<file path="config.mk">
export PLATFORM = ihp-sg13g2
export DESIGN_NAME = fib_result_reader_flat
export DESIGN_NICKNAME = d
export VERILOG_FILES = /design/src/rtl/fib_result_reader_pkg.sv /design/src/rtl/fib_result_reader_if.sv /design/src/rtl/fib_checksum_acc.sv /design/src/rtl/fib_result_reader.sv /design/src/flat_wrapper.sv
export SDC_FILE = /design/constraint.sdc
export NUM_CORES = 1
export LEC_CHECK = 0
export BUFFER_PORTS_ARGS = -buffer_cell sg13g2_buf_2
export CELL_PAD_IN_SITES_DETAIL_PLACEMENT = 1
export CELL_PAD_IN_SITES_GLOBAL_PLACEMENT = 1
export CORE_ASPECT_RATIO = 1.2
export CORE_UTILIZATION = 37
export DETAILED_ROUTE_END_ITERATION = 8
export PLACE_DENSITY = 0.7
export RECOVER_POWER = 50
export SYNTH_ARGS = -nofsm -noshare
export SYNTH_HDL_FRONTEND = slang
export SYNTH_SLANG_ARGS = --single-unit
export TNS_END_PERCENT = 5
</file>
<file path="constraint.sdc">
create_clock -name clk -period 7 [get_ports clk]
set_clock_uncertainty 0.15 [all_clocks]
set_input_delay 1.05 -clock clk [delete_from_list [all_inputs] [get_ports clk]]
set_output_delay 1.05 -clock clk [all_outputs]
set_load 0.05 [all_outputs]
</file>
<file path="src/rtl/fib_result_reader_pkg.sv">
// Shared definitions for the result-RAM writer (generation controller) and reader.
// Holds the default widths, the last result address and the reader state encoding.
package fib_result_reader_pkg;

    localparam int RESULT_DATA_W    = 32;
    localparam int RESULT_ADDR_W    = 6;
    localparam int RESULT_LAST_ADDR = 29;

    localparam logic [2:0] ST_IDLE    = 3'd0;
    localparam logic [2:0] ST_ISSUE   = 3'd1;
    localparam logic [2:0] ST_CAPTURE = 3'd2;
    localparam logic [2:0] ST_HOLD    = 3'd3;
    localparam logic [2:0] ST_DONE    = 3'd4;

    typedef enum logic [2:0] {
        IDLE    = ST_IDLE,
        ISSUE   = ST_ISSUE,
        CAPTURE = ST_CAPTURE,
        HOLD    = ST_HOLD,
        DONE    = ST_DONE
    } state_t;

endpackage

</file>
<file path="src/rtl/fib_result_reader_if.sv">
// Valid/ready word stream from the result reader to the display/UART sink.
interface fib_result_reader_if
    import fib_result_reader_pkg::*;
#(
    parameter int DATA_W = RESULT_DATA_W
);
    logic [DATA_W-1:0] out_data;
    logic              out_valid;
    logic              out_ready;
    logic              out_last;

    modport master (output out_data, output out_valid, output out_last, input out_ready);
    modport slave  (input out_data, input out_valid, input out_last, output out_ready);
endinterface

</file>
<file path="src/rtl/fib_checksum_acc.sv">
// Wrapping accumulator with synchronous clear; clear wins over enable.
module fib_checksum_acc
    import fib_result_reader_pkg::*;
#(
    parameter int DATA_W = RESULT_DATA_W
) (
    input  logic              clk,
    input  logic              rst_n,
    input  logic              clr,
    input  logic              en,
    input  logic [DATA_W-1:0] din,
    output logic [DATA_W-1:0] sum
);

    always_ff @(posedge clk or negedge rst_n) begin
        if (!rst_n)   sum <= '0;
        else if (clr) sum <= '0;
        else if (en)  sum <= sum + din;
    end

endmodule

</file>
<file path="src/rtl/fib_result_reader.sv">
// Reads result RAM words 0..LAST_ADDR after a start pulse and streams them out
// on a valid/ready port, keeping a running checksum of accepted words.
module fib_result_reader
    import fib_result_reader_pkg::*;
#(
    parameter int DATA_W    = RESULT_DATA_W,
    parameter int ADDR_W    = RESULT_ADDR_W,
    parameter int LAST_ADDR = RESULT_LAST_ADDR
) (
    input  logic               clk,
    input  logic               rst_n,
    input  logic               start,
    output logic               ram_en,
    output logic [ADDR_W-1:0]  ram_addr,
    input  logic [DATA_W-1:0]  ram_rdata,
    fib_result_reader_if.master out_if,
    output logic               busy,
    output logic               done,
    output logic [DATA_W-1:0]  checksum
);

    localparam logic [ADDR_W-1:0] LAST_A = ADDR_W'(LAST_ADDR);

    state_t state;
    logic   accept_start;
    logic   accept_word;

    // start only counts from a resting state; mid-pass pulses are dropped
    assign accept_start = start && (state == IDLE || state == DONE);
    assign accept_word  = (state == HOLD) && out_if.out_ready;
    assign busy         = (state == ISSUE) || (state == CAPTURE) || (state == HOLD);

    always_ff @(posedge clk or negedge rst_n) begin
        if (!rst_n) begin
            state            <= IDLE;
            ram_en           <= 1'b0;
            ram_addr         <= '0;
            out_if.out_data  <= '0;
            out_if.out_valid <= 1'b0;
            out_if.out_last  <= 1'b0;
            done             <= 1'b0;
        end else begin
            case (state)
                IDLE, DONE: begin
                    if (accept_start) begin
                        ram_addr <= '0;
                        ram_en   <= 1'b1;
                        done     <= 1'b0;
                        state    <= ISSUE;
                    end
                end
                ISSUE: begin
                    // RAM samples ram_addr at this edge; data lands next cycle
                    ram_en <= 1'b0;
                    state  <= CAPTURE;
                end
                CAPTURE: begin
                    out_if.out_data  <= ram_rdata;
                    out_if.out_valid <= 1'b1;
                    out_if.out_last  <= (ram_addr == LAST_A);
                    state            <= HOLD;
                end
                HOLD: begin
                    if (out_if.out_ready) begin
                        out_if.out_valid <= 1'b0;
                        out_if.out_last  <= 1'b0;
                        if (ram_addr == LAST_A) begin
                            done  <= 1'b1;
                            state <= DONE;
                        end else begin
                            ram_addr <= ram_addr + 1'b1;
                            ram_en   <= 1'b1;
                            state    <= ISSUE;
                        end
                    end
                end
                default: state <= IDLE;
            endcase
        end
    end

    fib_checksum_acc #(.DATA_W(DATA_W)) u_acc (
        .clk   (clk),
        .rst_n (rst_n),
        .clr   (accept_start),
        .en    (accept_word),
        .din   (out_if.out_data),
        .sum   (checksum)
    );

endmodule

</file>
<file path="src/flat_wrapper.sv">
// flat-port wrapper written by rule: the top's interface ports become plain ports
module fib_result_reader_flat import fib_result_reader_pkg::*;
#(
    parameter int DATA_W    = RESULT_DATA_W,
    parameter int ADDR_W    = RESULT_ADDR_W,
    parameter int LAST_ADDR = RESULT_LAST_ADDR
)
  (clk, rst_n, start, ram_en, ram_addr, ram_rdata, busy, done, checksum, out_if_out_data, out_if_out_valid, out_if_out_last, out_if_out_ready);
  fib_result_reader_if #(.DATA_W(DATA_W)) out_if_i ();
  input  logic clk;
  input  logic rst_n;
  input  logic start;
  output logic ram_en;
  output logic [ADDR_W-1:0] ram_addr;
  input  logic [DATA_W-1:0] ram_rdata;
  output logic busy;
  output logic done;
  output logic [DATA_W-1:0] checksum;
  output wire logic [$bits(out_if_i.out_data)-1:0] out_if_out_data;
  output wire logic [$bits(out_if_i.out_valid)-1:0] out_if_out_valid;
  output wire logic [$bits(out_if_i.out_last)-1:0] out_if_out_last;
  input wire logic [$bits(out_if_i.out_ready)-1:0] out_if_out_ready;
  assign out_if_out_data = out_if_i.out_data;
  assign out_if_out_valid = out_if_i.out_valid;
  assign out_if_out_last = out_if_i.out_last;
  assign out_if_i.out_ready = out_if_out_ready;
  fib_result_reader #(.DATA_W(DATA_W), .ADDR_W(ADDR_W), .LAST_ADDR(LAST_ADDR)) u_core (.clk(clk), .rst_n(rst_n), .start(start), .ram_en(ram_en), .ram_addr(ram_addr), .ram_rdata(ram_rdata), .out_if(out_if_i), .busy(busy), .done(done), .checksum(checksum));
endmodule
</file>
==> metrics.cfg, run 1 <==
[worst_setup_path]
r2r_end = u_core.u_acc.sum[31]
critPathKind = reg2reg
crit_top_cell = a221oi_1
reg2reg_from = u_core.out_if.out_data[1]
worstPathRequired_ns = 7.02
cpMaxStageDelayCell = a221oi_1
start_kind = flop
reg2regPathDepth = 16
reg2reg_slack_ns = 3.64
path_cells = a22oi_1, or3_1, a221oi_1, and4_1, nor3_1, a221oi_1, or4_1, nand4_1, a221oi_1, or4_1, a221oi_1, or3_1, a221oi_1, or2_2, xor2_1, o21ai_1
arrival_ns = 3.38
crit_path_end_kind = flop
worstPathMaxFanout = 7
max_stage_delay_ns = 0.27

[layout]
final_cells = 740
fillers = 1731
fin_util_pct = 44.4
area_delta_synth_final_pct = 17.8
drive_above_1_share_pct = 16.5
fin_nets = 775
n_antenna_cell = 0
final_area_um2 = 10800

[sta]
finalCritPeriodShare_pct = 48.0
period_needed_ns = 3.36
slew_viol_final = 0
hold_violations = 0
setup_violations = 0
rsz0062_at_grt = false
slew_headroom_pct = 86.2
worst_pin_slew_ns = 0.345
drv_fanout = 1
fmax_mhz = 298
tns_ns = 0

[clock_network]
numCtsBuffers = 17
clock_path_buffers = 2
cts_tree = done
cts.sinks = 77
post_cts_resized = 0
htree_levels = 4
cts_setup_buffers = 0
clock_latency_ns = 0.31
cts_hold_buf = 0
root_buffer = buf_8
clkTransAtPathRegs_ns = 0.03

[routing]
vias = 4790
drtAntennaViolNets = 0
wl_metal2_mm = 12.3
vias_per_cell = 6.47
dr.max_layer_used = Metal4
drtIter0Drc = 270
routed-wl-metal3_mm = 9.15
dr.pass1.iters = 4
wl_metal4_um = 627
remaining_drc_errors = 0
drt-total-wl_mm = 22.1
wl_per_cell_um = 29.8

[outcome]
outcome = complete, but fails checks
violations = fanout limit

[placed_design]
detailed_place_hpwl_mm = 17.4
gp_congestion = 0.509
io_buffers = 110
placed_cell_area_um2 = 10100
dpl.cell_count = 720

[floorplan]
ios = 111
initial_core_util_pct = 37.7
core_um2 = 24300
dieArea_um2 = 37100
die_w_um = 179
rows = 45
fp.dieH_um = 208
well_tap_count = 0

[pwr]
p_total_mw = 2.88
power.density_nw_per_um2 = 267
ir_drop_v = 0.00346
p_leak_nw = 841

[synth]
ys_ff_latch = 77
synth_top_area_share_pct = 41.1
yosysTopAreaCell = dfrbpq_1
synth.area.top_cells = dfrbpq_1 (41%), o21ai_1 (7.8%), mux2_1 (5.1%), nand2_1 (4.7%), xnor2_1 (3.5%)
synth_area_um2 = 9180
ys_seq_area_share_pct = 41.1
syn_nets = 650
ys_types = 35
syn-instance-count = 614
synth_warnings = 1
avgSynthCellArea_um2 = 14.9

[grt]
grt_pass1_vias = 5043
grt_start_max_net_pins = 17
antenna_found_initial = 0
track_usage_pct = 8.13
grt_pass1_wl_mm = 34.4
overflow = 0

[flow_run]
cap_violations = 0

[worst_hold_path]
hp-start = u_core.done
min_to = u_core.done
worstHoldPathCells = 2
hp-class = reg2reg

critical path: cells and delay by family, from the launching register on:
family          cells  cell delay, ns
flops               1            0.25
compound gates      7            1.31
simple gates        8            1.41
xor+xnor            1            0.11
cell usage after synthesis, drive strengths merged:
cell type  number
a21oi          31
and4            4
buf            51
xor2            9
nor4           10
and2           18
a221oi         18
dfrbpq         77
nand3b          3
mux2           26
o21ai          79
or4             4
xnor2          22
nand3          18
inv            33
a22oi           9
and3            5
nor2b           5
nand2          59
nand4          13
or3            15
nand2b          7
a21o           25
nor3           21
nor2           40
or2            12
report_power, final:
group	internal, mW	switching (mW)
logic	0.478	0.872
clock network	0.343	0.149
registers	0.867	0.170
total	1.69	1.19
per-stage QoR:
| stage | setup slack, ns | hold WS (ns) |
|---|---|---|
| detailed placement | 3.69 | 0.133 |
| finish | 3.64 | 0.148 |
| global placement | 3.84 | 0.136 |
| CTS | 3.68 | 0.151 |
| floorplan | 3.99 | 0.143 |
| global route | 3.35 | 0.176 |
routing by layer:
| metal | vias to the layer above | GRT usage (%) |
|---|---|---|
| Metal5 | - | 0 |
| Metal4 | 0 | 0.266 |
| Metal3 | 103 | 12.1 |
| Metal2 | 2225 | 21.1 |
| Metal1 | 2462 | - |
flip-flops by register name (all words and copies together) (netlist names):
| register | count |
|---|---|
| u_core.done | 1 |
| u_core.out_if.out_data | 32 |
| u_core.out_if.out_last | 1 |
| u_core.out_if.out_valid | 1 |
| u_core.ram_addr | 6 |
| u_core.ram_en | 1 |
| u_core.state | 3 |
| u_core.u_acc.sum | 32 |
cell usage in the layout (no fill, tap or decap):
master    netlist  routed
nor2_1         40      40
a22oi_1         9       9
dfrbpq_1       77      77
mux2_1         26      26
and2_1         18      18
buf_8           1       1
nor3_2          1       1
a221oi_1       18      18
and4_2          1       1
nand3b_1        3       3
nor4_2          5       5
nand2_1        59      59
buf_2          18      95
buf_16          0      16
xnor2_1        22      22
a21oi_1        31      31
or2_1          11      11
inv_1          33      36
and3_2          1       1
a21o_1         25      25
nand4_1        13      13
nor4_1          5       5
nor3_1         20      20
nor2b_1         5       5
and4_1          3       3
or3_1          14      14
xor2_1          9       9
nand3_1        18      18
and3_1          4       4
buf_1          28      62
nand2b_1        7       7
or4_1           4       4
or3_2           1       1
or2_2           1       1
o21ai_1        79      79
worst max path at each step:
stage	from	to	slack (ns)
floorplan	u_core.out_if.out_data[1]	u_core.u_acc.sum[31]	3.99
global placement	u_core.out_if.out_data[1]	u_core.u_acc.sum[31]	3.84
detailed placement	u_core.out_if.out_data[1]	u_core.u_acc.sum[31]	3.69
CTS	u_core.out_if.out_data[1]	u_core.u_acc.sum[31]	3.68
global route	u_core.out_if.out_data[1]	u_core.u_acc.sum[30]	3.35
finish	u_core.out_if.out_data[1]	u_core.u_acc.sum[31]	3.64
cell type report:
cell class	instances	area (um^2)	area share, %
Clock buffer	17	749	6.94
Clock inverter	3	16.3	0.151
Inverter	33	180	1.66
Multi-Input combinational cell	453	4780	44.2
Sequential cell	77	3770	34.9
Timing Repair Buffer	157	1310	12.1
logic make-up after synthesis:
family,count (synthesis),share of synthesized area (%)
AO/OA/AOI/OAI,162,18.2
XOR/XNOR,31,4.90
buffers and inverters,84,6.84
flip-flops,77,41.1
multiplexers,26,5.14
AND/OR/NAND/NOR,234,23.8
Note: power is estimated with default switching activity, not from simulation.
==> inputs of run 2 (changes only) <==
==> constraint.sdc (replaced) <==
create_clock -name clk -period 3.25 [get_ports clk]
set_clock_uncertainty 0.15 [all_clocks]
set_input_delay 0.4875 -clock clk [delete_from_list [all_inputs] [get_ports clk]]
set_output_delay 0.4875 -clock clk [all_outputs]
set_load 0.05 [all_outputs]
==> run 2 against run 1 <==
  * Cell area rose by 0.87%
  * Critical endpoint unchanged
  * The flow still finishes with violations (fanout limit)
  * Flip-flop and latch count did not move
  * Clock-buffer cell count did not move
  * Worst setup slack got worse by 3.5 ns
  * Critical path type unchanged
  * Clock power rose by 120%
  * Register-to-register slack got worse by 3.5 ns
==> metrics.cfg, run 2 (synthesized netlist as in run 1, its figures left out) <==
[outcome]
outcome = complete, but fails checks
violations = fanout limit

[floorplan]
ios = 111
core_um2 = 24300
rows = 45
initial_core_util_pct = 37.7
fp.dieH_um = 208
dieArea_um2 = 37100
die_w_um = 179
well_tap_count = 0

[clock_network]
cts_tree = done
clock_latency_ns = 0.30
clock_path_buffers = 2
cts_hold_buf = 0
numCtsBuffers = 17
cts.sinks = 77
htree_levels = 4
clkTransAtPathRegs_ns = 0.03
root_buffer = buf_8

[placed_design]
dpl.cell_count = 725
dp_slack_ns = -0.0101
placed_cell_area_um2 = 10100
detailed_place_hpwl_mm = 17.6
gp_congestion = 0.500
io_buffers = 110

[routing]
drtAntennaViolNets = 0
dr.pass1.iters = 4
drt-total-wl_mm = 22.6
wl_per_cell_um = 29.9
vias = 4856
vias_per_cell = 6.42
drtIter0Drc = 211
remaining_drc_errors = 0

[sta]
whs_ns = 0.150
drv_fanout = 1
setup_violations = 0
slew_viol_final = 0
fmax_mhz = 323
finalCritPeriodShare_pct = 95.2
tns_ns = 0
slew_headroom_pct = 86.2
hold_violations = 0
setup_ws_ns = 0.156
worst_pin_slew_ns = 0.347
period_needed_ns = 3.09

[layout]
n_antenna_cell = 0
fillers = 1776
fin_nets = 791
mostFrequentLayoutCell = buf_1
final_cells = 756
largest_registers = u_core.out_if.out_data: 32 flops, u_core.u_acc.sum: 32 flops, u_core.ram_addr: 6 flops
fin_util_pct = 44.8
mostFrequentLayoutCells = buf_1 (106), o21ai_1 (79), dfrbpq_1 (71)
final_area_um2 = 10900
area_delta_synth_final_pct = 18.8
drive_above_1_share_pct = 13.5

[worst_setup_path]
worstPathRequired_ns = 3.28
worstPathMaxFanout = 8
start_kind = flop
arrival_ns = 3.12
crit_path_end_kind = flop
critPathKind = reg2reg

[pwr]
p_total_mw = 6.24
ir_drop_v = 0.0116
power.density_nw_per_um2 = 573
p_leak_nw = 822

[flow_run]
cap_violations = 0

[grt]
track_usage_pct = 8.31
grt_start_max_net_pins = 17
overflow = 0
grt_pass1_wl_mm = 35.2
antenna_found_initial = 0
grt_pass1_vias = 5131

[worst_hold_path]
hp-class = reg2reg

## run 2: worst paths after layout
check | end | cells after the start | slack (ns) | startpoint
max | u_core.u_acc.sum[31] | 18 | 0.16 | u_core.u_acc.sum[8]
min in group asynchronous | u_core.out_if.out_data[30] | 1 | 0.36 | rst_n
min reg2reg | u_core.done | 2 | 0.15 | u_core.done
min | u_core.done | 2 | 0.15 | u_core.done
max in group asynchronous | u_core.out_if.out_data[22] | 4 | 1.76 | rst_n
max reg2reg | u_core.u_acc.sum[31] | 18 | 0.16 | u_core.u_acc.sum[8]
## run 2: final cells by class
type	instances	area, um^2	share of cell area, %
multi-input cells	453	4790	43.9
clock buffers	17	749	6.88
clock inverters	3	16.3	0.150
flip-flops and latches	77	3780	34.7
inverters	33	180	1.65
repair buffers	173	1380	12.7
## run 2: critical path, cell delays in order (launching register included)
cell	delay, ns
dfrbpq_2	0.22
and2_2	0.12
buf_1	0.10
nor4_2	0.13
nand4_1	0.15
a221oi_1	0.14
a221oi_1	0.14
a221oi_1	0.23
or4_1	0.16
nand4_1	0.12
buf_4	0.11
a221oi_1	0.17
or4_1	0.17
a221oi_1	0.14
or3_1	0.19
a221oi_1	0.19
or2_2	0.15
xor2_1	0.11
o21ai_1	0.07
## run 2: report_power, final
part | internal (mW) | switching (mW)
logic | 1.04 | 1.90
registers | 1.87 | 0.359
clock network | 0.739 | 0.330
total | 3.65 | 2.59
## run 2: per-layer routing
layer	vias up	GRT usage [%]	routed length, um
Metal1	2494	-	-
Metal2	2284	21.7	12900
Metal3	78	12.4	9330
Metal4	0	0.0605	361
Metal5	-	0	0
## run 2: repair_timing
action                                  in CTS  in global routing
hold endpoints to repair                     0                  0
pin swaps                                    2                 26
setup buffers                                2                  9
gates resized for setup                      0                  9
endpoints found under the setup margin       2                  6
==> inputs of run 3 (changes only) <==
--- a/config.mk
+++ b/config.mk
@@ -12,7 +12,6 @@
 export CORE_UTILIZATION = 37
 export DETAILED_ROUTE_END_ITERATION = 8
 export PLACE_DENSITY = 0.7
-export RECOVER_POWER = 50
 export SYNTH_ARGS = -nofsm -noshare
 export SYNTH_HDL_FRONTEND = slang
 export SYNTH_SLANG_ARGS = --single-unit
==> run 3 against run 2 <==
  * The flow still finishes with violations (fanout limit)
  * Global-route usage unchanged
  * Worst setup slack improved by 0.0069 ns
  * Critical path depth unchanged
  * Combinational power increased by 2%
  * Sequential power about the same
  * Flip-flop and latch count unchanged
  * Die area unchanged
  * Core utilization increased by 0.34 points
  * Cell count unchanged
  * Non-clock buffer count unchanged
  * Worst hold slack got worse by 0.0016 ns
  * Clock power about the same
  * Highest routed layer unchanged
==> metrics.cfg, run 3 (synthesized netlist as in run 1, its figures left out) <==
[outcome]
outcome = complete, but fails checks
violations = fanout limit

[pwr]
p_leak_nw = 822
ir_drop_v = 0.0116
seq_power_share_pct = 35.5
power.density_nw_per_um2 = 573
pwr-share-comb_pct = 47.5
clock_power_share_pct = 17.0
swShare_pct = 41.3
p_sw_mw = 2.60
p_int_mw = 3.70

[routing]
vias_per_cell = 6.44
dr.pass1.iters = 4
drt-total-wl_mm = 22.7
drtIter0Drc = 228
remaining_drc_errors = 0
wl_per_cell_um = 30.0
vias = 4866
drtAntennaViolNets = 0

[grt]
track_usage_pct = 8.31
grt_pass1_wl_mm = 35.2
grt_pass1_vias = 5131
antenna_found_initial = 0
overflow = 0
grt_start_max_net_pins = 17

[floorplan]
ios = 111
core_um2 = 24300
fp.dieH_um = 208
well_tap_count = 0
rows = 45
initial_core_util_pct = 37.7
die_w_um = 179
dieArea_um2 = 37100

[worst_setup_path]
worstPathRequired_ns = 3.28
cpMaxStageDelayCell = a221oi_1
arrival_ns = 3.11
start_kind = flop
critPathKind = reg2reg
path_cells = and2_2, buf_1, nor4_2, nand4_1, a221oi_1, a221oi_1, a221oi_1, or4_1, nand4_1, buf_4, a221oi_1, or4_1, a221oi_1, or3_1, a221oi_1, or2_2, xor2_1, o21ai_1
worstPathMaxFanout = 8
crit_top_cell = a221oi_1
crit_path_end_kind = flop
max_stage_delay_ns = 0.23

[sta]
finalCritPeriodShare_pct = 95.0
hold_violations = 0
worst_pin_slew_ns = 0.352
fmax_mhz = 324
period_needed_ns = 3.09
tns_ns = 0
slew_viol_final = 0
setup_violations = 0
slew_headroom_pct = 86.0
drv_fanout = 1

[placed_design]
placed_cell_area_um2 = 10100
io_buffers = 110
gp_congestion = 0.500
detailed_place_hpwl_mm = 17.6

[clock_network]
root_buffer = buf_8
htree_levels = 4
cts_hold_buf = 0
cts_tree = done
clkTransAtPathRegs_ns = 0.03
clock_path_buffers = 2
numCtsBuffers = 17
clock_latency_ns = 0.30
cts.sinks = 77

[layout]
mostFrequentLayoutCell = buf_2
mostFrequentLayoutCells = buf_2 (112), o21ai_1 (79), dfrbpq_1 (71)
final_area_um2 = 11000
area_delta_synth_final_pct = 19.7
fin_nets = 791
largest_registers = u_core.out_if.out_data: 32 flops, u_core.u_acc.sum: 32 flops, u_core.ram_addr: 6 flops
n_antenna_cell = 0
fillers = 1754
drive_above_1_share_pct = 19.6

[worst_hold_path]
hp-class = reg2reg

[flow_run]
cap_violations = 0

==> run 3: power groups by stage <==
stage	Clock [mW]	Combinational [mW]	Sequential [mW]
finish	1.07	2.99	2.24
global route	1.13	3.26	2.30
CTS	1.09	2.97	2.23
detailed placement	0	2.94	2.24
global placement	0	2.87	2.22
floorplan	0	1.70	2.69
==> run 3: path summary, 6_finish.rpt <==
| kind | endpoint | slack [ns] | depth (start not counted) | from |
|---|---|---|---|---|
| min in group asynchronous | u_core.out_if.out_data[30] | 0.28 | 1 | rst_n |
| min reg2reg | u_core.done | 0.15 | 2 | u_core.done |
| max reg2reg | u_core.u_acc.sum[31] | 0.16 | 18 | u_core.u_acc.sum[8] |
| max | u_core.u_acc.sum[31] | 0.16 | 18 | u_core.u_acc.sum[8] |
| max in group asynchronous | u_core.out_if.out_data[22] | 1.84 | 4 | rst_n |
| min | u_core.done | 0.15 | 2 | u_core.done |
==> run 3: stage by stage <==
step | std cells | setup WS [ns] | power, mW | hold slack, ns | utilization [%]
floorplan | 614 | 0.241 | 4.39 | 0.143 | -
global placement | 725 | 0.122 | 5.09 | 0.139 | 41.5
detailed placement | 725 | -0.0101 | 5.18 | 0.134 | 41.5
CTS | 747 | 0.0128 | 6.29 | 0.150 | 44.7
global route | 756 | -0.00844 | 6.69 | 0.165 | 45.1
finish | 756 | 0.163 | 6.29 | 0.149 | 45.1
==> run 3: critical path, delay by kind of cell, from the launching register on <==
kind | cells | cell delay, ns
xor gates and xnor gates | 1 | 0.11
and+or+nand+nor | 8 | 1.19
buffers and inverters | 2 | 0.21
AOI/OAI and AO/OA | 7 | 1.09
DFF | 1 | 0.22
==> run 3: layout make-up <==
type                    count  area (um^2)  area share (%)
inverters                  33          180            1.64
flip-flops and latches     77         3780            34.4
repair buffers            173         1470            13.3
multi-input cells         453         4790            43.6
clock inverters             3         16.3           0.149
clock buffers              17          749            6.82
==> run 3: what timing repair did <==
item / 4_1_cts / 5_1_grt
setup buffers: 2 / 9
setup endpoints to repair: 2 / 6
gates resized for setup: 0 / 9
endpoints found under the hold margin: 0 / 0
pin swaps: 2 / 26
==> run 3: layer usage <==
metal | track usage (%) | vias up | routed length, um
Metal1 | - | 2497 | -
Metal2 | 21.7 | 2286 | 12800
Metal3 | 12.4 | 83 | 9370
Metal4 | 0.0605 | 0 | 438
Metal5 | 0 | - | 0
